==> src/rtl/sm_pkg.sv <==
// Shared types and helpers for the sign-magnitude min/max tracker.
// Holds the FSM state enum, the -0 constant and the sign normaliser.
package sm_pkg;

  typedef enum logic [1:0] {
    IDLE,
    ACCUM,
    DONE
  } state_e;

  localparam int SM_W_MAX = 64;

  // Encoding of negative zero (sign set, magnitude clear) for width n.
  function automatic logic [SM_W_MAX-1:0] SM_NEG_ZERO(input int n);
    return {{(SM_W_MAX-1){1'b0}}, 1'b1} << (n - 1);
  endfunction

  // Effective sign: a zero magnitude is always treated as positive.
  function automatic logic sm_norm(
    input logic sign,
    input logic mag_zero
  );
    return sign & ~mag_zero;
  endfunction

endpackage

==> src/rtl/sm_minmax_tracker_cmp.sv <==
// Combinational sign-magnitude comparator: o_out = (in_a >= in_b).
// Ports: in_a, in_b (N-bit sign-magnitude), o_out (1 bit). +0 == -0.
module sm_minmax_tracker_cmp
  import sm_pkg::*;
#(
  parameter int N = 8
) (
  input  logic [N-1:0] in_a,
  input  logic [N-1:0] in_b,
  output logic         o_out
);

  logic         a_neg;
  logic         b_neg;
  logic [N-2:0] a_mag;
  logic [N-2:0] b_mag;

  assign a_mag = in_a[N-2:0];
  assign b_mag = in_b[N-2:0];
  assign a_neg = sm_norm(in_a[N-1], ~|a_mag);
  assign b_neg = sm_norm(in_b[N-1], ~|b_mag);

  always_comb begin
    o_out = 1'b0;
    if (a_neg != b_neg) begin
      o_out = ~a_neg;
    end else if (!a_neg) begin
      o_out = (a_mag >= b_mag);
    end else begin
      o_out = (a_mag <= b_mag);
    end
  end

endmodule

==> src/rtl/sm_minmax_tracker.sv <==
// Frame-based running max/min of sign-magnitude samples (valid/ready in).
// Ports: i_clk, i_rst_n (async low), i_start, i_valid/o_ready, i_data,
// o_res_valid/i_res_ready, o_max, o_min; o_max_idx/o_min_idx only
// when SM_MINMAX_IDX_EN is defined.
module sm_minmax_tracker
  import sm_pkg::*;
#(
  parameter int N         = 8,
  parameter int FRAME_LEN = 16,
  localparam int CW = $clog2(FRAME_LEN + 1),
  localparam int IW = (FRAME_LEN > 1) ? $clog2(FRAME_LEN) : 1
) (
  input  logic          i_clk,
  input  logic          i_rst_n,
  input  logic          i_start,
  input  logic          i_valid,
  output logic          o_ready,
  input  logic [N-1:0]  i_data,
  output logic          o_res_valid,
  input  logic          i_res_ready,
  output logic [N-1:0]  o_max,
  output logic [N-1:0]  o_min
`ifdef SM_MINMAX_IDX_EN
  ,
  output logic [IW-1:0] o_max_idx,
  output logic [IW-1:0] o_min_idx
`endif
);

  localparam logic [N-1:0]  NZ   = N'(SM_NEG_ZERO(N));
  localparam logic [CW-1:0] LAST = CW'(FRAME_LEN - 1);

  state_e        state_q, state_d;
  logic [CW-1:0] count_q, count_d;
  logic [N-1:0]  max_q, max_d;
  logic [N-1:0]  min_q, min_d;
  logic [N-1:0]  samp;
  logic          accept;
  logic          first;
  logic          max_keep;
  logic          min_keep;

  assign samp   = (i_data == NZ) ? '0 : i_data;
  assign accept = (state_q == ACCUM) && i_valid;
  assign first  = (count_q == '0);

  sm_minmax_tracker_cmp #(.N(N)) u_max_cmp (
    .in_a  (max_q),
    .in_b  (samp),
    .o_out (max_keep)
  );

  sm_minmax_tracker_cmp #(.N(N)) u_min_cmp (
    .in_a  (samp),
    .in_b  (min_q),
    .o_out (min_keep)
  );

`ifdef SM_MINMAX_IDX_EN
  logic [IW-1:0] max_idx_q, max_idx_d;
  logic [IW-1:0] min_idx_q, min_idx_d;

  always_comb begin
    max_idx_d = max_idx_q;
    min_idx_d = min_idx_q;
    if (accept) begin
      if (first) begin
        max_idx_d = '0;
        min_idx_d = '0;
      end else begin
        if (!max_keep) max_idx_d = IW'(count_q);
        if (!min_keep) min_idx_d = IW'(count_q);
      end
    end
  end

  always_ff @(posedge i_clk or negedge i_rst_n) begin
    if (!i_rst_n) begin
      max_idx_q <= '0;
      min_idx_q <= '0;
    end else begin
      max_idx_q <= max_idx_d;
      min_idx_q <= min_idx_d;
    end
  end

  assign o_max_idx = max_idx_q;
  assign o_min_idx = min_idx_q;
`endif

  always_comb begin
    state_d = state_q;
    count_d = count_q;
    max_d   = max_q;
    min_d   = min_q;
    unique case (state_q)
      IDLE: begin
        if (i_start) begin
          state_d = ACCUM;
          count_d = '0;
        end
      end
      ACCUM: begin
        if (accept) begin
          count_d = count_q + CW'(1);
          if (first) begin
            max_d = samp;
            min_d = samp;
          end else begin
            if (!max_keep) max_d = samp;
            if (!min_keep) min_d = samp;
          end
          if (count_q == LAST) state_d = DONE;
        end
      end
      DONE: begin
        if (i_res_ready) state_d = IDLE;
      end
      default: state_d = IDLE;
    endcase
  end

  always_ff @(posedge i_clk or negedge i_rst_n) begin
    if (!i_rst_n) begin
      state_q <= IDLE;
      count_q <= '0;
      max_q   <= '0;
      min_q   <= '0;
    end else begin
      state_q <= state_d;
      count_q <= count_d;
      max_q   <= max_d;
      min_q   <= min_d;
    end
  end

  assign o_ready     = (state_q == ACCUM);
  assign o_res_valid = (state_q == DONE);
  assign o_max       = max_q;
  assign o_min       = min_q;

endmodule

==> config.mk <==
export PLATFORM = ihp-sg13g2
export DESIGN_NAME = sm_minmax_tracker
export DESIGN_NICKNAME = d
export VERILOG_FILES = /design/src/rtl/sm_pkg.sv /design/src/rtl/sm_minmax_tracker_cmp.sv /design/src/rtl/sm_minmax_tracker.sv
export SDC_FILE = /design/constraint.sdc
export NUM_CORES = 1
export LEC_CHECK = 0
export BUFFER_PORTS_ARGS = -buffer_cell sg13g2_buf_2
export CELL_PAD_IN_SITES_DETAIL_PLACEMENT = 2
export CELL_PAD_IN_SITES_GLOBAL_PLACEMENT = 2
export CORE_UTILIZATION = 36
export DETAILED_ROUTE_END_ITERATION = 8
export PLACE_DENSITY_LB_ADDON = 0.1
export SYNTH_ARGS = -nofsm -noshare
export SYNTH_HDL_FRONTEND = slang
export SYNTH_SLANG_ARGS = --single-unit
==> constraint.sdc <==
create_clock -name i_clk -period 1.8 [get_ports i_clk]
set_input_delay 0.45 -clock i_clk [delete_from_list [all_inputs] [get_ports i_clk]]
set_output_delay 0.45 -clock i_clk [all_outputs]
set_load 0.01 [all_outputs]
* Yosys cells after proc, flatten, opt, wreduce, memory -nomap -nowiden
Cells that the tools add are included.
Widths: inputs -> output; s select.
** Cells by class
- Bitwise logic cells :: 5
- Add/subtract/negate cells :: 1
- Mux-type cells :: 17
- Reduce and logical (&&, ||, !) cells :: 11
- Order comparisons :: 4
- Eq/ne operators :: 12
** Operators by type and width (number)
- $mux 8 :: 5
- $reduce_or 7->1 :: 3
- $ge 7x7->1 :: 2
- $le 7x7->1 :: 2
- $mux 5 :: 2
- $pmux 5 s2 :: 1
- $reduce_and 3->1 :: 3
- $eq 8x8->1 const B :: 1
- $mux 2 :: 4
- $ne 2x1->1 const B :: 3
- $ne 2x2->1 const B :: 3
- $pmux 2 s3 :: 1
- $add 5x1->5 const B :: 1
- $eq 5x4->1 const B :: 1
- $logic_not 5->1 :: 1
- $mux 1 :: 4
- $reduce_and 4->1 :: 1
- $and 1x1->1 :: 3
- $eq 2x1->1 const B :: 1
- $eq 2x2->1 const B :: 1
- $logic_not 2->1 :: 1
- $ne 1x1->1 :: 2
- $not 1->1 :: 2
- $reduce_bool 2->1 :: 1
- $logic_and 1x1->1 :: 1
** Storage, ports and cells
- Register bits :: 23
- Output and inout bits :: 18
- Logic and storage cells :: 54
- Input port bits :: 13

* Logic depth before layout (Yosys ltp)
Gate-level depths: netlist of run 1.
- Word-level depth :: 8
- Depth in mapped cells :: 7
- Gate-level depth less buffers :: 6

* Modules after synthesis
Synthesis of run 1 repeated with hierarchy kept, for this count alone.
** Unflattened totals
- Cells, all modules :: 172
- Area total of the unflattened synthesis :: 2658.1 um^2
** Modules (own cells, without submodules)
- sm_minmax_tracker :: instances 1, cells an instance 80, sequential area each 1126.7 um^2, area an instance 1838.0 um^2
- sm_minmax_tracker_cmp :: instances 2, cells an instance 46, sequential area each 0.0 um^2, area an instance 410.1 um^2

* Worst setup path before layout of run 1
OpenSTA, ideal clock, no wires.
- Path kind :: input port to flip-flop
- From :: input i_data[2]
- To :: register max_q[6] (netlist: o_max[6])
- Arrival :: 1369 ps
- Stages on the path :: 7
- Setup slack :: 309 ps
- Buffers on the path :: 1
- Path through :: nand2b_1 > a221oi_1 > a21oi_1 > or3_1 > a221oi_1 > buf_4 > mux2_1
** On the way
- Longest elaborated chain between the ends :: 8
** RTL lines
- from (decl) :: RTL line sm_minmax_tracker.sv:18 : input logic [N-1:0] i_data,
- $eq 8x8->1 :: RTL line sm_minmax_tracker.sv:43 : assign samp = (i_data == NZ) ? '0 : i_data;
- $mux 8 (*) :: RTL line sm_minmax_tracker.sv:43
- branches (longest 6 deep; another with $ge 7x7->1)
- to (signal assigned) :: RTL line sm_minmax_tracker.sv:132 : max_q <= max_d;
- to (decl) :: RTL line sm_minmax_tracker.sv:35 : logic [N-1:0] max_q, max_d;
Mark *: on every way between the ends. The select of a mux whose other input is x is not followed.
A chain may end at the register's enable or synchronous reset.

* Final worst setup path of run 1
- From :: input i_data[4]
- To :: register max_q[7] (netlist: o_max[7])
The elaborated chain is that of the path after synthesis.

==> results of run 1 <==
cells in the final DEF, fill, tap and decap left out:
master and count:
a21o_1 6, nor2b_1 11, mux2_2 1, dfrbpq_1 23, buf_1 10, a22oi_1 7, nand3_1 4, or4_1 1
nand2_1 4, mux2_1 16, nor2_1 6, buf_2 31, nor4_1 5, inv_1 19, and2_1 2, buf_4 5
a221oi_1 6, nor3_1 8, nand3b_1 1, xor2_1 2, or3_1 1, o21ai_1 4, a21oi_1 7, nand4_1 3
nand2b_1 11
per-stage QoR:
step           total power [W]  hold WS (ns)
2_1_floorplan         0.001720        0.2982
3_3_place_gp          0.002012        0.3209
3_5_place_dp          0.002053        0.3246
4_1_cts               0.002277        0.3455
5_1_grt               0.002398        0.3658
6_report              0.002251        0.3399
layer usage:
metal   up-vias  track usage  wire (um)
Metal4        0     0.001378         72
Metal3       13      0.07819       2220
Metal1      644            -          -
Metal5        -            0          0
Metal2      582       0.1760       3524
tightest hold or removal path: stages (launching register included):
cell and delay [ns]:
dfrbpq_1 0.19, a22oi_1 0.08, inv_1 0.03
Yosys cell counts, drive strengths merged:
library cell  count
inv              18
a21oi             7
and2              2
or3               1
nor3              8
xor2              2
nand3             4
dfrbpq           23
nand2             4
nand3b            1
nor4              5
nor2              6
a221oi            6
mux2             17
nand4             3
a21o              6
o21ai             4
or4               1
nand2b           11
buf               3
a22oi             7
nor2b            11
power groups by stage:
stage / Clock [W] / Sequential, W / Combinational, W
CTS: 0.000225 / 0.00122 / 0.000831
finish: 0.000218 / 0.00122 / 0.000816
global route: 0.000244 / 0.00125 / 0.000900
global placement: 0 / 0.00121 / 0.000800
floorplan: 0 / 0.00120 / 0.000520
detailed placement: 0 / 0.00123 / 0.000824
area by class of cell:
cell class	count	area (um^2)	share of cell area
multi-input combinational	106	1205	0.4211
clock inverter	1	5.443	0.001902
clock buffer	5	72.58	0.02536
timing repair buffer	41	353.8	0.1237
sequential	23	1127	0.3938
inverter	18	97.98	0.03424
cell families after synthesis:
group                     synth area share
AOI/OAI and AO/OA                   0.1378
xor gates and xnor gates           0.01180
buffers and inverters              0.05237
DFF                                 0.4580
muxes                               0.1261
and+or+nand+nor                     0.2139
sequential cells by signal, summed over array words and instances (netlist names):
name / count
state_q: 2
o_max: 8
o_min: 8
count_q: 5
worst max-delay path by stage:
stage / depth (start not counted) / start / slack [ns] / endpoint
3_5_place_dp: 8 / i_data[2] / 0.03 / o_max[5]
2_1_floorplan: 7 / i_data[2] / 0.31 / o_max[6]
4_1_cts: 8 / i_data[2] / 0.23 / o_max[7]
3_3_place_gp: 9 / i_data[4] / 0.09 / o_max[3]
5_1_grt: 9 / i_data[4] / 0.12 / o_max[3]
6_report: 9 / i_data[4] / 0.23 / o_max[7]
==> impl_metrics.json, run 1 <==
{
  "clock_latency_ns": 0.20,
  "synth_nets": 163,
  "worstHoldStart": "state_q[0]",
  "ctsHoldBuffers": 0,
  "avgViaCountPerCell": 6.387,
  "die_x_um": 117.7,
  "fin_area_mm2": 0.002861,
  "startpoint_type": "input pin",
  "yosysTopAreaCell": "dfrbpq_1",
  "worst_hold_path.endpoint": "count_q[0]",
  "min_period_over_period": 0.8713,
  "cts.clk_slew.worst_paths_ns": 0.04,
  "drv_fanout": 0,
  "rows": 21,
  "finalNetCount": 208,
  "drc": 0,
  "grt_overflow": 0,
  "taps": 0,
  "ir_worst_vdd_uv": 3940,
  "reg2reg_slack_ns": 0.32,
  "final_util": 0.4392,
  "die_h_um": 117.7,
  "slowest_delay_ns": 0.19,
  "clockPowerShare": 0.097,
  "clockRootBuffer": "buf_4",
  "ios": 31,
  "grt_start_max_net_pins": 9,
  "core_mm2": 0.006516,
  "routed_wl_mm": 5.816,
  "drive_gt1_frac": 0.1907,
  "slew_violations": 0,
  "dpl_worst_slack_ns": 0.03388,
  "vias": 1239,
  "grt_pass1_vias": 1364,
  "fin_ws_ns": 0.2316,
  "antenna_cells": 0,
  "ys_seq_elements": 23,
  "initial_utilization": 0.3776,
  "antenna_found_initial": 0,
  "regToRegStartpoint": "o_max[2]",
  "relSlewSlack": 0.8722,
  "p_sw_frac": 0.3013,
  "dr.pass1.iters": 4,
  "cp.required_ns": 1.88,
  "worstSetupPathType": "input pin to flop",
  "pwr-share-seq": 0.540,
  "gp_congestion": 0.5098,
  "cts_buffer_depth": 2,
  "cts_resized": 0,
  "hold_violations": 0,
  "dp_hpwl_mm": 4.698,
  "yosys_warnings": 1,
  "fmax_mhz": 637.6,
  "grt_pass1_wl_mm": 9.252,
  "grt_usage": 0.06060,
  "ys_seq_area_frac": 0.4580,
  "netlist_area_mm2": 0.002460,
  "path_cells": "buf_2 -> buf_1 -> nand2b_1 -> nand4_1 -> a21oi_1 -> nor2_1 -> a221oi_1 -> buf_1 -> mux2_1",
  "postRouteAntennaNets": 0,
  "yosysTopAreaCellShare": 0.4580,
  "status": "finished clean",
  "drtIter0Drc": 48,
  "portBuffers": 30,
  "cts_tree": "built",
  "internal-power_w": 0.001572,
  "fill_cells": 449,
  "critPathSlowestCell": "buf_1",
  "synthTopCellsByArea": "dfrbpq_1, mux2_1, nand2b_1",
  "placed_area_mm2": 0.002783,
  "hold_path_class": "flop to flop",
  "postSynthAreaPerCell_um2": 16.40,
  "powerDensity_mw_per_mm2": 786.6,
  "wire_per_inst_um": 29.98,
  "finalSetupViolCount": 0,
  "place_inst": 188,
  "post-cts-setup-buffers": 0,
  "reg2regPathDepth": 7,
  "path_common_cell": "buf_1",
  "stdcell_count": 194,
  "fin_skew_ns": 0.005618,
  "static-leakage-power_nw": 233.6,
  "reg2reg_to": "o_max[7]",
  "p_comb_frac": 0.363,
  "critical_path.top_delay_family": "buffers and inverters",
  "min_path_cells": 2,
  "synth.distinct_cells": 25,
  "clock-sinks": 23,
  "cts_made_buffers": 5,
  "worstMarginPinSlew_ns": 0.3206,
  "crit_buf_inv": 3,
  "cts_max_level": 2,
  "crit_path_end_kind": "flop",
  "synthCells": 150,
  "die_area_mm2": 0.01385,
  "cp_data_arrival_time_ns": 1.65,
  "p_switching_w": 0.0006780,
  "area_growth_pct": 16.30,
  "setup_total_negative_slack_ns": 0,
  "critPathMaxFanout": 8,
  "drv_cap": 0,
  "rsz0062_at_grt": "false",
  "final.min_clock_period_ns": 1.568
}
Note: power is estimated with default switching activity, not from simulation.
==> run 2, diff against run 1 <==
Settings changed: CORE_UTILIZATION 36 to 40, CTS_BUF_LIST set to sg13g2_buf_4 sg13g2_buf_8.
Clock period 1.8 ns to 1.9 ns, I/O delays scaled along.
==> impl_metrics.json, run 2 (synthesis gave the netlist of run 1 again) <==
{
  "antenna_cells": 0,
  "cp.required_ns": 1.98,
  "grt_usage": 0.06866,
  "dr.pass1.iters": 4,
  "die_area_mm2": 0.01287,
  "ios": 31,
  "clockRootBuffer": "buf_4",
  "ctsHoldBuffers": 0,
  "fmax_mhz": 607.1,
  "grt_start_max_net_pins": 9,
  "critPathMaxFanout": 8,
  "die_x_um": 113.4,
  "drv_cap": 0,
  "antenna_found_initial": 0,
  "powerDensity_mw_per_mm2": 751.6,
  "worstMarginPinSlew_ns": 0.3504,
  "drtIter0Drc": 57,
  "cts_tree": "built",
  "rsz0062_at_grt": "false",
  "final_util": 0.4830,
  "status": "finished clean",
  "ir_worst_vdd_uv": 5121,
  "taps": 0,
  "relSlewSlack": 0.8602,
  "clock_latency_ns": 0.20,
  "cts_made_buffers": 5,
  "final_common_cell": "buf_2",
  "hold_violations": 0,
  "startpoint_type": "input pin",
  "wire_per_inst_um": 30.96,
  "dp_hpwl_mm": 4.520,
  "cp_data_arrival_time_ns": 1.73,
  "critPathSlowestCell": "buf_1",
  "cts_resized": 0,
  "post-cts-setup-buffers": 0,
  "avgViaCountPerCell": 6.482,
  "final.min_clock_period_ns": 1.647,
  "setup_total_negative_slack_ns": 0,
  "crit_path_end_kind": "flop",
  "routed_wl_mm": 5.914,
  "vias": 1238,
  "finalSetupViolCount": 0,
  "fin_skew_ns": 0.006746,
  "slew_violations": 0,
  "worstSetupPathType": "input pin to flop",
  "drv_fanout": 0,
  "clock-sinks": 23,
  "final_cell_mix": "buf_2, dfrbpq_1, inv_1, mux2_1",
  "placed_area_mm2": 0.002762,
  "path_cells": "buf_2 -> nand2b_1 -> a221oi_1 -> a21oi_1 -> or3_1 -> a221oi_1 -> buf_1 -> mux2_1",
  "gp_congestion": 0.4952,
  "hold_path_class": "flop to flop",
  "grt_overflow": 0,
  "area_growth_pct": 15.41,
  "static-leakage-power_nw": 195.7,
  "grt_pass1_wl_mm": 9.554,
  "grt_pass1_vias": 1359,
  "cts_max_level": 2,
  "die_h_um": 113.4,
  "drive_gt1_frac": 0.1937,
  "finalNetCount": 205,
  "cts.clk_slew.worst_paths_ns": 0.04,
  "postRouteAntennaNets": 0,
  "fin_area_mm2": 0.002840,
  "portBuffers": 30,
  "path_common_cell": "a221oi_1",
  "crit_buf_inv": 2,
  "min_period_over_period": 0.8669,
  "drc": 0,
  "rows": 20,
  "core_mm2": 0.005879,
  "slowest_delay_ns": 0.21,
  "cts_buffer_depth": 2,
  "critical_path.top_delay_family": "compound AO/OA/AOI/OAI gates",
  "initial_utilization": 0.4185
}
==> run 2: cell type report <==
| type | count | area (um^2) |
|---|---|---|
| Fill cell | 395 | 3039 |
| Multi-Input combinational cell | 106 | 1205 |
| Timing Repair Buffer | 38 | 332.0 |
| Sequential cell | 23 | 1127 |
| Inverter | 18 | 97.98 |
| Clock inverter | 1 | 5.443 |
| Clock buffer | 5 | 72.58 |
==> run 2: metrics by stage <==
step / setup WS [ns] / hold slack [ns] / cells / total power (W)
after CTS: 0.2633 / 0.3462 / 191 / 0.002158
after floorplan: 0.3839 / 0.2982 / 150 / 0.001629
after detailed placement: 0.05404 / 0.3331 / 185 / 0.001934
final: 0.2528 / 0.3407 / 191 / 0.002134
after global routing: 0.1338 / 0.3642 / 191 / 0.002280
after global placement: 0.1197 / 0.3131 / 185 / 0.001897
==> run 2: worst paths after layout <==
check,slack (ns),endpoint,from,cells past startpoint
min reg2reg,0.34,state_q[0],state_q[0],1
min,0.34,state_q[0],state_q[0],1
max,0.25,o_max[5],i_data[2],8
min in group asynchronous,0.53,count_q[0],i_rst_n,1
max reg2reg,0.40,o_max[5],o_max[2],7
max in group asynchronous,1.07,o_max[4],i_rst_n,2
==> run 2: power by group <==
part	internal [W]	switching, W	total, W
clock network	0.0000989	0.000114	0.000213
registers	0.000966	0.000191	0.00116
logic	0.000420	0.000344	0.000764
==> run 2: metal layers <==
metal   GRT usage  wire (um)
Metal2     0.1803       3345
Metal3     0.1035       2520
Metal4          0         49
Metal5          0          0
==> run 2: worst register-to-register path: stages (launching register included) <==
cell,delay (ns)
dfrbpq_1,0.24
nand2b_1,0.10
a221oi_1,0.16
a21oi_1,0.13
or3_1,0.17
a221oi_1,0.18
buf_1,0.21
mux2_1,0.19
==> run 3, diff against run 2 <==
Settings changed: PLACE_DENSITY set to 0.95, PLACE_DENSITY_LB_ADDON 0.1 to unset.
Clock period 1.9 ns to 2.1 ns, I/O delays scaled along.
==> impl_metrics.json, run 3 (synthesis gave the netlist of run 1 again) <==
{
  "status": "finished clean",
  "grt_pass1_vias": 1234,
  "grt_usage": 0.06482,
  "finalNetCount": 204,
  "antenna_found_initial": 0,
  "crit_buf_inv": 2,
  "critical_path.top_delay_family": "compound AO/OA/AOI/OAI gates",
  "dr.pass1.iters": 4,
  "final_cell_mix": "buf_2, dfrbpq_1, inv_1, mux2_1",
  "vias": 1191,
  "final_common_cell": "buf_2",
  "avgViaCountPerCell": 6.268,
  "drc": 0,
  "clock-sinks": 23,
  "clock_latency_ns": 0.19,
  "initial_utilization": 0.4185,
  "taps": 0,
  "min_period_over_period": 0.8131,
  "portBuffers": 30,
  "powerDensity_mw_per_mm2": 678.9,
  "path_cells": "buf_2 -> nand2b_1 -> a221oi_1 -> a21oi_1 -> or3_1 -> a221oi_1 -> buf_1 -> mux2_1",
  "fin_skew_ns": 0.005922,
  "cts_buffer_depth": 2,
  "ctsHoldBuffers": 0,
  "hold_path_class": "flop to flop",
  "antenna_cells": 0,
  "fin_ws_ns": 0.3925,
  "crit_path_end_kind": "flop",
  "hold_violations": 0,
  "rows": 20,
  "grt_pass1_wl_mm": 8.971,
  "cts_max_level": 2,
  "cp.required_ns": 2.18,
  "grt_overflow": 0,
  "postRouteAntennaNets": 0,
  "die_area_mm2": 0.01287,
  "rsz0062_at_grt": "false",
  "startpoint_type": "input pin",
  "path_common_cell": "a221oi_1",
  "slew_violations": 0,
  "final_util": 0.4815,
  "dp_hpwl_mm": 4.615,
  "final.min_clock_period_ns": 1.707,
  "routed_wl_mm": 5.712,
  "die_x_um": 113.4,
  "static-leakage-power_nw": 198.3,
  "cts_made_buffers": 5,
  "fmax_mhz": 585.7,
  "slowest_delay_ns": 0.24,
  "drv_cap": 0,
  "worstMarginPinSlew_ns": 0.3349,
  "relSlewSlack": 0.8664,
  "ir_worst_vdd_uv": 3548,
  "cts.clk_slew.worst_paths_ns": 0.05,
  "worstSetupPathType": "input pin to flop",
  "finalSetupViolCount": 0,
  "critPathSlowestCell": "buf_1",
  "drv_fanout": 0,
  "drtIter0Drc": 51,
  "post-cts-setup-buffers": 0,
  "wire_per_inst_um": 30.06,
  "ios": 31,
  "gp_congestion": 0.4985,
  "clockRootBuffer": "buf_4",
  "area_growth_pct": 15.04,
  "cp_data_arrival_time_ns": 1.79,
  "setup_total_negative_slack_ns": 0,
  "cts_resized": 0,
  "critPathMaxFanout": 8,
  "dpl_worst_slack_ns": 0.2050,
  "cts_tree": "built",
  "die_h_um": 113.4,
  "drive_gt1_frac": 0.1895,
  "grt_start_max_net_pins": 9,
  "core_mm2": 0.005879
}
==> run 3: cell count changes in the layout (fill, tap and decap cells not counted), sizes merged <==
cell | previous run | this run
buf | 43 | 42
==> run 3: per-stage QoR <==
stage | instance area [um^2] | power [W] | cells | hold WS [ns]
5_1_grt | 2830 | 0.002049 | 190 | 0.3603
3_5_place_dp | 2752 | 0.001751 | 184 | 0.3303
4_1_cts | 2830 | 0.001939 | 190 | 0.3471
2_1_floorplan | 2460 | 0.001474 | 150 | 0.2982
3_3_place_gp | 2752 | 0.001695 | 184 | 0.3296
6_report | 2830 | 0.001922 | 190 | 0.3476
==> run 3: area by class of cell <==
cell class	count	area, um^2
clock buffer	5	72.58
sequential	23	1127
multi-input combinational	106	1205
fill	385	3048
inverter	18	97.98
timing repair buffer	37	323.0
clock inverter	1	5.443
==> run 3: final timing paths <==
| check | startpoint | to | slack (ns) | cells past startpoint |
|---|---|---|---|---|
| worst min-delay path | o_min[7] | o_min[7] | 0.35 | 1 |
| worst min register to register | o_min[7] | o_min[7] | 0.35 | 1 |
| min in group asynchronous | i_rst_n | count_q[2] | 0.53 | 1 |
| worst max-delay path | i_data[2] | o_max[6] | 0.39 | 8 |
| max in group asynchronous | i_rst_n | o_max[1] | 1.09 | 3 |
| worst max register to register | count_q[1] | o_min[2] | 0.57 | 6 |
==> run 3: report_power, final <==
group	switching (W)	internal (W)	total, W
clock network	0.0000950	0.0000892	0.000184
logic	0.000317	0.000377	0.000694
registers	0.000169	0.000875	0.00104
==> run 3: layer usage <==
metal,up-vias,share of wire,wire (um),track usage
Metal4,2,0.0046,26,0
Metal2,544,0.62,3564,0.1890
Metal5,-,0.0023,13,0
Metal1,633,-,-,-
Metal3,12,0.37,2108,0.08340
==> run 3: worst register-to-register path: cells and delay by family (launching register included) <==
kind	cells	stage delay, ns
buf+inv	1	0.26
mux	1	0.24
simple gates	3	0.51
compound gates	1	0.17
flops	1	0.24
